--- src/rtl/irq_pkg.sv ---
// Shared constants and types for the interrupt pending front-end.
package irq_pkg;

    localparam int N_IRQ = 8;
    localparam int ID_W  = 3;

    localparam int EDGE  = 1;
    localparam int LEVEL = 0;

    typedef enum logic {
        IDLE    = 1'b0,
        PRESENT = 1'b1
    } state_t;

    function automatic logic [N_IRQ-1:0] id_to_mask(input logic [ID_W-1:0] id);
        return N_IRQ'(1) << id;
    endfunction

endpackage

--- src/rtl/irq_pending_ctrl_if.sv ---
// Vector handshake between the interrupt front-end (master) and its consumer (slave).
interface irq_pending_ctrl_if;
    import irq_pkg::*;

    logic            irq_valid;
    logic [ID_W-1:0] irq_id;
    logic            irq_ready;

    modport master (output irq_valid, output irq_id, input irq_ready);
    modport slave  (input irq_valid, input irq_id, output irq_ready);

endinterface

--- src/rtl/irq_prio_sel.sv ---
// 8-to-3 priority select: highest set index wins, id is 0 when nothing is set.
module irq_prio_sel
    import irq_pkg::*;
(
    input  logic [N_IRQ-1:0] req_i,
    output logic [ID_W-1:0]  id_o,
    output logic             any_o
);

    always_comb begin
        id_o  = '0;
        any_o = |req_i;
        for (int i = 0; i < N_IRQ; i++) begin
            if (req_i[i]) id_o = ID_W'(i);
        end
    end

endmodule

--- src/rtl/irq_pending_ctrl.sv ---
// Interrupt front-end: synchronise raw lines, capture into pending, present the
// highest unmasked pending index on a valid/ready handshake.
//
//   state   | meaning
//   --------+-----------------------------------------------------------
//   IDLE    | no vector presented; waiting for an unmasked pending bit
//   PRESENT | irq_id/irq_valid frozen until the consumer accepts
module irq_pending_ctrl
    import irq_pkg::*;
#(
    parameter int SYNC_STAGES = 2,
    parameter int EDGE_MODE   = EDGE
) (
    input  logic                 clk,
    input  logic                 rst_n,
    input  logic [N_IRQ-1:0]     irq_in,
    input  logic [N_IRQ-1:0]     mask,
    input  logic                 clear_all,
    irq_pending_ctrl_if.master   irq_bus,
    output logic [N_IRQ-1:0]     pending
);

    logic [N_IRQ-1:0] sync;
    logic [N_IRQ-1:0] sync_d_q;
    logic [N_IRQ-1:0] pending_q, pending_d;
    logic [N_IRQ-1:0] set, clr, masked;
    logic [ID_W-1:0]  sel_id;
    logic             sel_any;
    logic             handshake;
    state_t           state_q;
    logic             valid_q;
    logic [ID_W-1:0]  id_q;

    for (genvar i = 0; i < N_IRQ; i++) begin : g_sync
        logic [SYNC_STAGES-1:0] chain_q;

        always_ff @(posedge clk or negedge rst_n) begin
            if (!rst_n) chain_q <= '0;
            else        chain_q <= {chain_q[SYNC_STAGES-2:0], irq_in[i]};
        end

        assign sync[i] = chain_q[SYNC_STAGES-1];
    end

    always_ff @(posedge clk or negedge rst_n) begin
        if (!rst_n) sync_d_q <= '0;
        else        sync_d_q <= sync;
    end

    assign set       = (EDGE_MODE == EDGE) ? (sync & ~sync_d_q) : sync;
    assign handshake = (state_q == PRESENT) && irq_bus.irq_ready;
    assign clr       = handshake ? id_to_mask(id_q) : '0;

    // A line that re-fires on the very edge it is serviced must not be lost.
    always_comb begin
        pending_d = (pending_q | set) & ~(clr & ~set);
        if (clear_all) pending_d = '0;
    end

    always_ff @(posedge clk or negedge rst_n) begin
        if (!rst_n) pending_q <= '0;
        else        pending_q <= pending_d;
    end

    assign masked = pending_q & mask;

    irq_prio_sel u_prio_sel (
        .req_i (masked),
        .id_o  (sel_id),
        .any_o (sel_any)
    );

    always_ff @(posedge clk or negedge rst_n) begin
        if (!rst_n) begin
            state_q <= IDLE;
            valid_q <= 1'b0;
            id_q    <= '0;
        end else if (clear_all) begin
            state_q <= IDLE;
            valid_q <= 1'b0;
        end else begin
            case (state_q)
                IDLE: begin
                    if (sel_any) begin
                        state_q <= PRESENT;
                        valid_q <= 1'b1;
                        id_q    <= sel_id;
                    end
                end
                PRESENT: begin
                    if (irq_bus.irq_ready) begin
                        state_q <= IDLE;
                        valid_q <= 1'b0;
                    end
                end
                default: begin
                    state_q <= IDLE;
                    valid_q <= 1'b0;
                end
            endcase
        end
    end

    assign irq_bus.irq_valid = valid_q;
    assign irq_bus.irq_id    = id_q;
    assign pending           = pending_q;

endmodule

--- src/flat_wrapper.sv ---
// flat-port wrapper written by rule: the top's interface ports become plain ports
module irq_pending_ctrl_flat import irq_pkg::*;
#(
    parameter int SYNC_STAGES = 2,
    parameter int EDGE_MODE   = EDGE
)
  (clk, rst_n, irq_in, mask, clear_all, pending, irq_bus_irq_valid, irq_bus_irq_id, irq_bus_irq_ready);
  irq_pending_ctrl_if irq_bus_i ();
  input  logic clk;
  input  logic rst_n;
  input  logic [N_IRQ-1:0] irq_in;
  input  logic [N_IRQ-1:0] mask;
  input  logic clear_all;
  output logic [N_IRQ-1:0] pending;
  output wire logic [$bits(irq_bus_i.irq_valid)-1:0] irq_bus_irq_valid;
  output wire logic [$bits(irq_bus_i.irq_id)-1:0] irq_bus_irq_id;
  input wire logic [$bits(irq_bus_i.irq_ready)-1:0] irq_bus_irq_ready;
  assign irq_bus_irq_valid = irq_bus_i.irq_valid;
  assign irq_bus_irq_id = irq_bus_i.irq_id;
  assign irq_bus_i.irq_ready = irq_bus_irq_ready;
  irq_pending_ctrl #(.SYNC_STAGES(SYNC_STAGES), .EDGE_MODE(EDGE_MODE)) u_core (.clk(clk), .rst_n(rst_n), .irq_in(irq_in), .mask(mask), .clear_all(clear_all), .irq_bus(irq_bus_i), .pending(pending));
endmodule
--- config.mk ---
export PLATFORM = ihp-sg13g2
export DESIGN_NAME = irq_pending_ctrl_flat
export DESIGN_NICKNAME = d
export VERILOG_FILES = /design/src/rtl/irq_pkg.sv /design/src/rtl/irq_pending_ctrl_if.sv /design/src/rtl/irq_prio_sel.sv /design/src/rtl/irq_pending_ctrl.sv /design/src/flat_wrapper.sv
export SDC_FILE = /design/constraint.sdc
export NUM_CORES = 1
export LEC_CHECK = 0
export BUFFER_PORTS_ARGS = -buffer_cell sg13g2_buf_2
export CORE_ASPECT_RATIO = 0.75
export CORE_UTILIZATION = 25
export DETAILED_ROUTE_END_ITERATION = 8
export PLACE_DENSITY = 0.51
export SLEW_MARGIN = 20
export SYNTH_ARGS = -nofsm -noshare
export SYNTH_HDL_FRONTEND = slang
export SYNTH_SLANG_ARGS = --single-unit
--- constraint.sdc ---
create_clock -name clk -period 0.93 [get_ports clk]
set_input_delay 0.0465 -clock clk [delete_from_list [all_inputs] [get_ports clk]]
set_output_delay 0.0465 -clock clk [all_outputs]
set_load 0.01 [all_outputs]
==> After elaboration in Yosys (flattened, before gate mapping) <==
Cells that the tools add are included.
{ "word_totals": {"reg_bits": 37, "input_bits": 20} }
{ "classes": {"eq_ne": 2, "shifts": 1, "n_mux": 17, "bitwise_logic": 10, "n_reduce_logical": 4} }
{ "ops": {"columns": ["cell", "count"], "rows": [
  ["$and 8x8->8", 4],
  ["$not 8->8", 3],
  ["$mux 3", 6],
  ["$mux 8", 2],
  ["$or 8x8->8", 1],
  ["$reduce_or 8->1", 1],
  ["$shl 1x3->8 const A", 1],
  ["$mux 1", 7],
  ["$pmux 1 s2", 2],
  ["$ne 3x2->1 const B", 1],
  ["$ne 3x3->1 const B", 1],
  ["$reduce_and 3->1", 1],
  ["$not 1->1", 2],
  ["$reduce_and 2->1", 1],
  ["$logic_and 1x1->1", 1]
]} }

==> Depth between registers and ports, before layout <==
Gate-level depths: netlist of the first run.
{ "logic_depth": {"word_depth": 8, "depth_mapped": 4, "ltp_nobuf": 4} }

==> Cells and area by module <==
A second synthesis of the first run with hierarchy kept.
{ "hier_totals": {"hier_cells": 99, "area_unflattened_um2": 2424.0} }
{ "by_module_without_submodules": {"columns": ["module", "n_inst", "cells_each", "area_per_inst_um2"], "rows": [
  ["irq_pending_ctrl", 1, 87, 2309.7],
  ["irq_prio_sel", 1, 12, 114.3]
]} }

==> Least setup slack after synthesis of the first run <==
OpenSTA, ideal clock, no wires.
{ "synth_path": {"path_type": "register to register", "start": "register u_core.pending_q[6], in the netlist u_core.pending[6]", "end": "register u_core.id_q[0], in the netlist u_core.irq_bus.irq_id[0]", "setup_time_ns": 0.122, "arrival_time_ns": 0.756, "required_ns": 0.808, "slack_ns": 0.052, "stages_incl_launch_ff": 5, "n_path_buf": 0, "cell_sequence": "dfrbpq_1 a22oi_1 nand4_1 nand2_2 mux2_1"} }
{ "synth_via": {"elab_chain_len": 3, "elab_cells_between_ends": 5, "cone_classes": "mux: 2; bitwise: 1; reduce/logical: 2"} }
{ "synth_rtl": {"columns": ["element", "line_no", "source"], "rows": [
  ["start: declaration", "irq_pending_ctrl.sv:25", "logic [N_IRQ-1:0] pending_q, pending_d;"],
  ["start signal: assignment", "irq_pending_ctrl.sv:62", "else pending_q <= pending_d;"],
  ["$and 8x8->8 (*)", "irq_pending_ctrl.sv:65", "assign masked = pending_q & mask;"],
  ["$reduce_or 8->1 or $mux 3 (tied branches)", "irq_prio_sel.sv:12, irq_prio_sel.sv:14", null],
  ["$reduce_and 3->1 (no source line) or $mux 3 (tied branches)", null, null],
  ["end signal: assignment", "irq_pending_ctrl.sv:87", "id_q <= sel_id;"],
  ["end: declaration", "irq_pending_ctrl.sv:32", "logic [ID_W-1:0] id_q;"]
]} }
Every way passes the cells marked *; elsewhere a longest branch is shown, timed or not.
A chain may end at the register's enable or synchronous reset.

==> Final worst setup path of the first run <==
{ "layout_path": {"start": "register u_core.pending_q[1], in the netlist u_core.pending[1]", "end": "register u_core.id_q[0], in the netlist u_core.irq_bus.irq_id[0]"} }
{ "layout_via": {"elab_chain_len": 8, "elab_cells_between_ends": 10, "cone_classes": "mux: 7; bitwise: 1; reduce/logical: 2"} }
{ "layout_rtl": {"columns": ["element", "line_no", "source"], "rows": [
  ["$and 8x8->8 (*)", "irq_pending_ctrl.sv:65", null],
  ["$mux 1", "irq_prio_sel.sv:14", "if (req_i[i]) id_o = ID_W'(i);"],
  ["$mux 3 (6 in series)", "irq_prio_sel.sv:14", null]
]} }
Marks and branches as above.

==> summary.txt, run 1 <==
Cells and area
  – Synthesis-to-layout area growth: 28.7%
  – Filler cells: approximately 600
  – Final-stage net count: 186
  – Ant. Diodes: 0
  – Share of cells above drive strength 1: 0.251

Yosys
  – Netlist cell types: 17
  – Yosys warns: 1
  – Most frequent cell after synthesis: dfrbpq_1
  – Main synth FF type: dfrbpq_1
  – Top cells by count, synth: 37 x dfrbpq_1, 12 x o21ai_1, 11 x a21oi_1
  – Post-synthesis sequential area ratio: 0.757
  – Ranking of synthesized cells by area: dfrbpq_1 76%, o21ai_1 4.5%, a21oi_1 4.2%
  – Register bit total from synthesis: 37
  – Cells after Synth: 100
  – Area leader, netlist: dfrbpq_1
  – Share of the synthesized area in the top cell type: 0.757
  – Syn Nets: 120
  – Cell Area, Synth: approximately 2400 sq um
  – Mean Syn Cell Area: roughly 24 sq um

Clock network
  – Root buf cell: buf_4
  – Clock Path Buffers: 2
  – CTS tree: done
  – Clock sinks: 37
  – Num CTS Buffers: 9
  – Post-CTS sizing: 0
  – H-tree depth: 3
  – Worst-Skew Late Latency: approximately 0.23 ns
  – CTS clk-pin slew, worst paths: about 0.040 ns

Setup path
  – R2r endpoint: u_core.irq_bus.irq_id[0]
  – Worst reg-to-reg setup slack: around 0.064 ns
  – Kind of critical path: reg -> reg
  – R2R cell count: 5
  – FF-to-FF Start: u_core.pending[1]
  – CP Data Required Time: roughly 1.0 ns
  – Critical path startpoint: u_core.pending[1]
  – Setup crit end kind: register
  – Worst Setup EP: u_core.irq_bus.irq_id[0]
  – Critical Path AT: a little under 1 ns
  – CP startpoint kind: register
  – Max FO, Critical Path: 4

Global route
  – Pin count of the biggest net entering global routing: 9
  – Vias in the first global route: ~1000
  – First-pass GRT wire length: roughly 6400 microns
  – GR Overflow Total: 0
  – Initial antenna violation count: 0
  – Total GRT Usage: 0.0350

Place
  – Buffers on Ports: 31
  – HPWL after DPL: 3230 microns
  – RD Place Congestion: 0.478

Outcome
  – Status: complete, no violations

STA
  – Max-fanout violation count: 0
  – Worst Tran Pin Value: between 0.2 and 0.25 ns
  – Final setup violation count: 0
  – Setup TNS: 0 ns
  – Fmax: approximately 1.2 GHz
  – Final period utilization: 0.931
  – Rel. slew slack: 0.906
  – Hold Vio Cnt, Final: 0
  – Clock Skews: 0.00536 ns
  – Worst Hold Slack: 0.0615 ns
  – RSZ-0062 raised after global routing: false
  – Max-slew violations: 0
  – Fin crit period: around 0.87 ns

Drt
  – Avg WL per Cell: around 25 microns
  – DRT iter0 DRCs: 49
  – Drt first pass iters: 4
  – Post-route DRC violation count: 0
  – Routed Antenna Nets: 0
  – DRT Wirelength: around 4100 microns
  – Via-per-instance ratio: between 5 and 6
  – Via count: just over 900

Die
  – Io pins: 32
  – Rows: 22
  – Core area: ~9300 sq um
  – Tapcells: 0
  – Die area: 17700 sq um
  – Die height: 120 microns
  – Starting density of the core: 0.256
  – Die W: around 150 microns

Job
  – Max Cap Viol: 0

Pwr
  – Leakage: roughly 410 nW
  – Pwr Total: roughly 3.4 mW
  – Peak supply drop: 8.51 mV
  – Pwr per Cell Area: 1100 nW/um^2

Min path
  – Hold/Removal Path Class: in -> reg
-- report_power, final --
group	internal, mW	total [mW]	switching [mW]
sequential	2.27	2.33	0.0600
combinational	0.170	0.338	0.168
clock	0.364	0.721	0.357
-- flip-flops by register name, summed over array words and instances, names as in the netlist --
signal                    flops
u_core.g_sync.chain_q        16
u_core.irq_bus.irq_valid      1
u_core.sync_d_q               8
u_core.pending                8
u_core.irq_bus.irq_id         3
u_core.state_q                1
-- worst min-delay path by stage --
stage	from	end	slack, ns	cells after the start
finish	irq_bus_irq_ready	u_core.irq_bus.irq_valid	0.06	3
global route	irq_bus_irq_ready	u_core.irq_bus.irq_valid	0.05	3
CTS	irq_bus_irq_ready	u_core.irq_bus.irq_valid	0.05	3
detailed placement	irq_in[3]	u_core.g_sync[3].chain_q[0]	0.14	1
global placement	irq_in[6]	u_core.g_sync[6].chain_q[0]	0.14	1
floorplan	irq_in[0]	u_core.g_sync[0].chain_q[0]	0.08	0
-- cell usage in the layout, fill, tap and decap left out --
master	count
dfrbpq_1	37
buf_2	32
buf_1	15
o21ai_1	12
a21oi_1	11
nand2b_1	10
buf_4	9
dlygate4sd3_1	9
inv_1	8
a22oi_1	7
nand2_1	6
mux2_1	2
and2_1	2
nand3_1	1
or2_1	1
nand3b_1	1
nand4_1	1
nor2_1	1
nand2_2	1
a21o_1	1
-- what timing repair did --
action | CTS | global route
hold endpoints to repair | 12 | 0
setup endpoints to repair | 0 | 3
hold buffers | 9 | 0
setup buffers | 0 | 1
-- layer usage --
metal / vias up / GRT usage / wire [microns]
Metal3: 13 / 0.0544 / 1630
Metal1: 515 / - / -
Metal2: 381 / 0.0901 / 2460
Metal5: - / 0 / 13
Metal4: 2 / 0 / 34
-- critical path: stages (launching register included) --
cell	delay [ns]
dfrbpq_1	0.21
a22oi_1	0.12
nand4_1	0.11
buf_2	0.12
nand2_2	0.04
mux2_1	0.16
-- area by class of cell --
| class | instances | area, sq um | area share |
|---|---|---|---|
| Sequential cell | 37 | 1810 | 0.589 |
| Multi-Input combinational cell | 57 | 546 | 0.177 |
| Clock buffer | 9 | 131 | 0.0424 |
| Timing Repair Buffer | 56 | 546 | 0.177 |
| Clock inverter | 3 | 16.3 | 0.00530 |
| Inverter | 5 | 27.2 | 0.00884 |
-- logic make-up (layout without fill, tap and decap cells) --
logic type | after synthesis | in the layout | share of synthesized area
AO/OA/AOI/OAI | 31 | 31 | 0.124
buffers and inverters | 6 | 73 | 0.0144
flip-flops | 37 | 37 | 0.757
multiplexers | 2 | 2 | 0.0152
AND/OR/NAND/NOR | 24 | 24 | 0.0887
-- stage by stage --
stage	std cells	setup WS, ns	cell area [sq um]	utilization
global route	167	0.0240	3080	0.330
detailed placement	145	0.0477	2780	0.297
CTS	166	0.0308	3070	0.329
floorplan	100	0.0517	2390	-
finish	167	0.0644	3080	0.330
global placement	145	0.0671	2780	0.297
(Power assumes the default switching activity.)
==> inputs of run 2 (changes only) <==
Settings changed: SETUP_SLACK_MARGIN set to 0.2.
==> run 2 against run 1 <==
  * Clock power increased by 6.2%
  * Non-clock buffer count rose by 9
  * Die area unchanged
  * Count of clock-buffer cells in the layout up 3
  * Final cell count grew 7.2%
  * Combinational power is 7.1% higher
  * Routed wire length increased by 9.4%
==> summary.txt, run 2 (synthesized netlist as in run 1, its figures left out) <==
Clock network
  – Root buf cell: buf_4
  – Clock Path Buffers: 2
  – Worst-Skew Late Latency: about 0.23 ns
  – Num CTS Buffers: 9
  – CTS tree: done
  – CTS clk-pin slew, worst paths: 0.04 ns
  – H-tree depth: 3
  – Clock sinks: 37

Place
  – Placed cell count: between 100 and 150
  – Buffers on Ports: 31
  – RD Place Congestion: about 0.48
  – HPWL after DPL: between 3000 and 4000 microns

Min path
  – Hold path depth: 4
  – Hold/Removal Path Class: in -> reg
  – Worst hold endpoint: u_core.state_q
  – Min-delay src: clear_all

STA
  – Final setup violation count: 0
  – Final period utilization: 0.923
  – Clock Skews: approximately 0.0042 ns
  – Max-fanout violation count: 0
  – Worst Tran Pin Value: 0.228 ns
  – Fin crit period: ~0.86 ns
  – Hold Vio Cnt, Final: 0
  – Fmax: 1.16 GHz
  – Max-slew violations: 0
  – Rel. slew slack: 0.909
  – RSZ-0062 raised after global routing: true
  – Setup TNS: 0 ns

Die
  – Starting density of the core: 0.256
  – Die height: roughly 120 microns
  – Core area: about 9300 sq um
  – Io pins: 32
  – Die W: approximately 150 microns
  – Tapcells: 0
  – Rows: 22
  – Die area: about 18000 sq um

Drt
  – Routed Antenna Nets: 0
  – Drt first pass iters: 4
  – DRT iter0 DRCs: between 70 and 80
  – Via count: about 1000
  – Avg WL per Cell: roughly 25 microns
  – DRT Wirelength: between 4000 and 5000 microns
  – Via-per-instance ratio: around 5.5
  – Post-route DRC violation count: 0

Job
  – Max Cap Viol: 0

Setup path
  – Max FO, Critical Path: 3
  – FF-to-FF Start: u_core.pending[3]
  – Critical path's slowest cell: dfrbpq_1
  – CP Data Required Time: approximately 1.0 ns
  – Setup crit end kind: register
  – Worst path buffer plus inverter count: 1
  – Critical Path AT: slightly below 1 ns
  – Kind of critical path: reg -> reg
  – CP startpoint kind: register
  – Worst reg-to-reg setup slack: just over 0.07 ns
  – CP top delay family: flip-flops
  – R2r endpoint: u_core.irq_bus.irq_id[2]
  – Critical Path Max Stage Delay: 0.18 ns
  – R2R cell count: 5
  – Critical Path, Cell by Cell: a22oi_1 > nand4_1 > buf_2 > nand2_2 > mux2_1

Global route
  – First-pass GRT wire length: just over 7000 microns
  – Vias in the first global route: between 1000 and 1500
  – Total GRT Usage: 0.0388
  – Pin count of the biggest net entering global routing: 9
  – GR Overflow Total: 0
  – Initial antenna violation count: 0

Cells and area
  – Max reg flops: 16
  – Top reg by flops: u_core.g_sync.chain_q
  – Final Instance Count excl. Fillers: between 150 and 200
  – Ant. Diodes: 0
  – Synthesis-to-layout area growth: 33.9%
  – Share of cells above drive strength 1: 0.313
  – Final-stage net count: a little under 200
  – Most frequent cells in the layout: 36 x buf_2, 30 x dfrbpq_1, 21 x buf_1
  – Commonest non-fill, non-tap cell in the layout: buf_2
  – Final core utilization: 0.343

Pwr
  – Pwr Total: ~3.5 mW
  – Leakage: between 400 and 500 nW
  – Pwr per Cell Area: 1080 nW/um^2
  – Peak supply drop: between 7 and 8 mV

Outcome
  – Status: complete, no violations
==> run 2: changes by cell type in the layout (fill, tap and decap cells not counted), sizes merged <==
| cell | change |
|---|---|
| buf | +12 |
==> run 2: routing by layer <==
layer / wire length (microns) / up-vias / track usage
Metal1: - / 533 / -
Metal2: 2440 / 440 / 0.0949
Metal3: 2060 / 9 / 0.0640
Metal4: 29 / 0 / 0
Metal5: 0 / - / 0
==> run 2: power breakdown <==
part	switching (mW)	internal [mW]
combinational	0.175	0.187
clock	0.366	0.400
sequential	0.0607	2.28
total	0.602	2.86
==> run 2: worst max-delay path by stage <==
stage / start / endpoint / cells after the start
global placement: u_core.pending[6] / u_core.irq_bus.irq_id[0] / 4
CTS: u_core.pending[4] / u_core.irq_bus.irq_id[2] / 5
floorplan: u_core.pending[5] / u_core.irq_bus.irq_id[0] / 4
finish: u_core.pending[3] / u_core.irq_bus.irq_id[2] / 5
global route: u_core.pending[3] / u_core.irq_bus.irq_id[2] / 5
detailed placement: u_core.pending[0] / u_core.irq_bus.irq_id[2] / 4
==> run 2: stage by stage <==
| step | setup WS, ns | cell area, sq um | hold WS, ns |
|---|---|---|---|
| final | 0.0712 | 3200 | 0.0299 |
| after detailed placement | 0.0163 | 2780 | 0.137 |
| after global placement | 0.0674 | 2780 | 0.138 |
| after floorplan | 0.0861 | 2400 | 0.0787 |
| after global routing | 0.0400 | 3200 | 0.0203 |
| after CTS | 0.0804 | 3170 | 0.0194 |
==> run 2: area by class of cell <==
type,count,area [sq um]
fillers,602,6140
flip-flops and latches,37,1830
repair buffers,65,633
inverters,5,27.2
multi-input cells,57,550
clock buffers,12,152
clock inverters,3,16.3
==> run 2: worst min-delay path, stage by stage <==
cell,delay [ns]
buf_2,0.07
a21oi_1,0.03
o21ai_1,0.04
inv_1,0.03
==> run 2: what timing repair did <==
| item | 4_1_cts | 5_1_grt |
|---|---|---|
| endpoints found under the setup margin | 13 | 15 |
| resized for setup | 2 | 5 |
| hold buffers | 9 | 0 |
| pin swaps | 6 | 13 |
| endpoints found under the hold margin | 9 | 0 |
| setup buffers | 8 | 3 |
==> inputs of run 3 (changes only) <==
Settings changed: CELL_PAD_IN_SITES_DETAIL_PLACEMENT set to 0, CELL_PAD_IN_SITES_GLOBAL_PLACEMENT set to 1, CORE_UTILIZATION 25 to 43, PLACE_DENSITY 0.51 to 0.86.
==> run 3 against run 2 <==
  * Hold slack worse by 0.0061 ns
  * Critical path depth unchanged
  * Non-clock buffer count is 4 higher
  * Die area decreased by 32%
  * Clock power down 1%
  * Total power increased by 0.48%
==> summary.txt, run 3 (synthesized netlist as in run 1, its figures left out) <==
Outcome
  – Status: complete, no violations

Die
  – Tapcells: 0
  – Rows: 16
  – Io pins: 32
  – Core area: 5170 sq um
  – Die W: between 100 and 150 microns
  – Die height: ~100 microns
  – Starting density of the core: 0.463
  – Die area: 12100 sq um

Setup path
  – FF-to-FF Start: u_core.pending[0]
  – Setup crit end kind: register
  – Kind of critical path: reg -> reg
  – R2r endpoint: u_core.irq_bus.irq_id[0]
  – Max FO, Critical Path: 3
  – CP Data Required Time: 1.03 ns
  – Critical Path, Cell by Cell: a22oi_1 > nand4_1 > buf_2 > nand2_2 > mux2_1
  – R2R cell count: 5
  – CP startpoint kind: register
  – Worst path buffer plus inverter count: 1
  – CP top delay family: flip-flops
  – Critical Path Max Stage Delay: about 0.20 ns
  – Critical path's slowest cell: dfrbpq_1
  – Critical Path AT: around 1.0 ns
  – Worst reg-to-reg setup slack: about 0.013 ns

Cells and area
  – Final Instance Count excl. Fillers: approximately 180
  – Footprint of the multi-input gates: 546 sq um
  – Ant. Diodes: 0
  – Commonest non-fill, non-tap cell in the layout: buf_2
  – Share of cells above drive strength 1: 0.301
  – Max reg flops: 16
  – Final-stage net count: between 150 and 200
  – Seq. cell area: between 1500 and 2000 sq um
  – Synthesis-to-layout area growth: 36.8%
  – Final core utilization: 0.633
  – Top reg by flops: u_core.g_sync.chain_q
  – Most frequent cells in the layout: 34 x buf_2, 31 x dfrbpq_1, 24 x buf_1
  – Filler cells: between 200 and 250

Pwr
  – Switching share of total power: 0.173
  – Leakage: 144 nW
  – Peak supply drop: 10.9 mV
  – P_sw: between 600 and 700 uW
  – Int Pwr: between 2 and 3 mW
  – Combinational power share: 0.110
  – Pwr per Cell Area: between 1000 and 1500 nW/um^2
  – Clock power frac: 0.217
  – Reg power frac: 0.673

Place
  – HPWL after DPL: roughly 3100 microns
  – RD Place Congestion: about 0.47
  – Dpl ws: 0.0328 ns
  – Buffers on Ports: 31
  – Placed cell count: ~140

Clock network
  – Clock sinks: 37
  – H-tree depth: 3
  – CTS clk-pin slew, worst paths: 0.04 ns
  – Worst-Skew Late Latency: 0.22 ns
  – Clock Path Buffers: 2
  – CTS tree: done
  – Root buf cell: buf_4
  – Num CTS Buffers: 9

STA
  – Setup ws final: 0.0128 ns
  – Worst Tran Pin Value: approximately 0.23 ns
  – RSZ-0062 raised after global routing: true
  – Final setup violation count: 0
  – Fmax: approximately 1.1 GHz
  – Max-fanout violation count: 0
  – Setup TNS: 0 ns
  – Max-slew violations: 0
  – Fin crit period: about 0.9 ns
  – Final period utilization: 0.986
  – Clock Skews: 0.00421 ns
  – Hold Vio Cnt, Final: 0
  – Rel. slew slack: 0.910

Drt
  – DRT Wirelength: around 4400 microns
  – Drt first pass iters: 4
  – DRT iter0 DRCs: 82
  – WL Metal2: 2310 microns
  – Via-per-instance ratio: approximately 5.6
  – Routed Antenna Nets: 0
  – Metal4 wire length: just over 100 microns
  – WL Metal3: 1940 microns
  – Via count: around 1000
  – Avg WL per Cell: between 20 and 25 microns
  – Post-route DRC violation count: 0

Global route
  – Vias in the first global route: ~1000
  – Metal3 usage: 0.0876
  – Pin count of the biggest net entering global routing: 9
  – GR Layer Usage Metal2: 0.128
  – Metal4 Resource Use GR: 0.000805
  – Total GRT Usage: 0.0529
  – Busiest layer in global routing: Metal2
  – GR Overflow Total: 0
  – Initial antenna violation count: 0
  – First-pass GRT wire length: about 6500 microns

Min path
  – Hold/Removal Path Class: in -> reg
  – Hold path depth: 4
  – Min-delay src: clear_all
  – Worst hold endpoint: u_core.state_q

Job
  – Max Cap Viol: 0
[run 3: cell count changes in the layout (fill, tap and decap cells not counted)]
cell      previous run  this run
dfrbpq_2             7         6
buf_1               21        24
buf_8                0         3
nand2_2              2         1
buf_2               36        34
nand2_1              5         6
dfrbpq_1            30        31
[run 3: worst max path at each step]
stage | start | to | cells past startpoint
final | u_core.pending[0] | u_core.irq_bus.irq_id[0] | 5
after global routing | u_core.pending[7] | u_core.irq_bus.irq_id[0] | 5
after CTS | u_core.pending[5] | u_core.irq_bus.irq_id[2] | 5
after detailed placement | u_core.pending[0] | u_core.irq_bus.irq_id[2] | 4
after global placement | u_core.pending[0] | u_core.irq_bus.irq_id[0] | 4
after floorplan | u_core.pending[5] | u_core.irq_bus.irq_id[0] | 4
[run 3: worst register-to-register path, delay by kind of cell (launching register included)]
kind,cells,stage delay [ns]
DFF,1,0.20
and+or+nand+nor,2,0.19
muxes,1,0.16
AOI/OAI and AO/OA,1,0.13
buffers and inverters,1,0.12
[run 3: power groups by stage]
stage	sequential, mW	clock, mW	combinational, mW
floorplan	2.36	0	0.133
global placement	2.35	0	0.299
detailed placement	2.36	0	0.304
CTS	2.34	0.774	0.359
global route	2.35	0.839	0.419
finish	2.34	0.758	0.383
[run 3: timing repair]
action | in CTS | in global routing
pin swaps | 7 | 22
hold buffers | 9 | 0
setup buffers | 13 | 4
hold endpoints to repair | 9 | 0
resized for setup | 2 | 4
setup endpoints to repair | 13 | 14
[run 3: routing by layer]
metal   part of all wire  vias up
Metal1                 -      543
Metal2              0.53      453
Metal3              0.45       28
Metal4             0.024        0
Metal5                 0        -
[run 3: area by class of cell]
class / count / share of cell area
Inverter: 5 / 0.00831
Clock buffer: 12 / 0.0466
Timing Repair Buffer: 69 / 0.216
Sequential cell: 37 / 0.557
Multi-Input combinational cell: 57 / 0.167
Clock inverter: 3 / 0.00499
[run 3: stage by stage]
stage	power, mW	area (sq um)	hold WS (ns)
floorplan	2.49	2400	0.0787
global placement	2.65	2780	0.137
finish	3.48	3270	0.0238
CTS	3.47	3210	0.0159
global route	3.61	3270	0.0167
detailed placement	2.67	2780	0.138
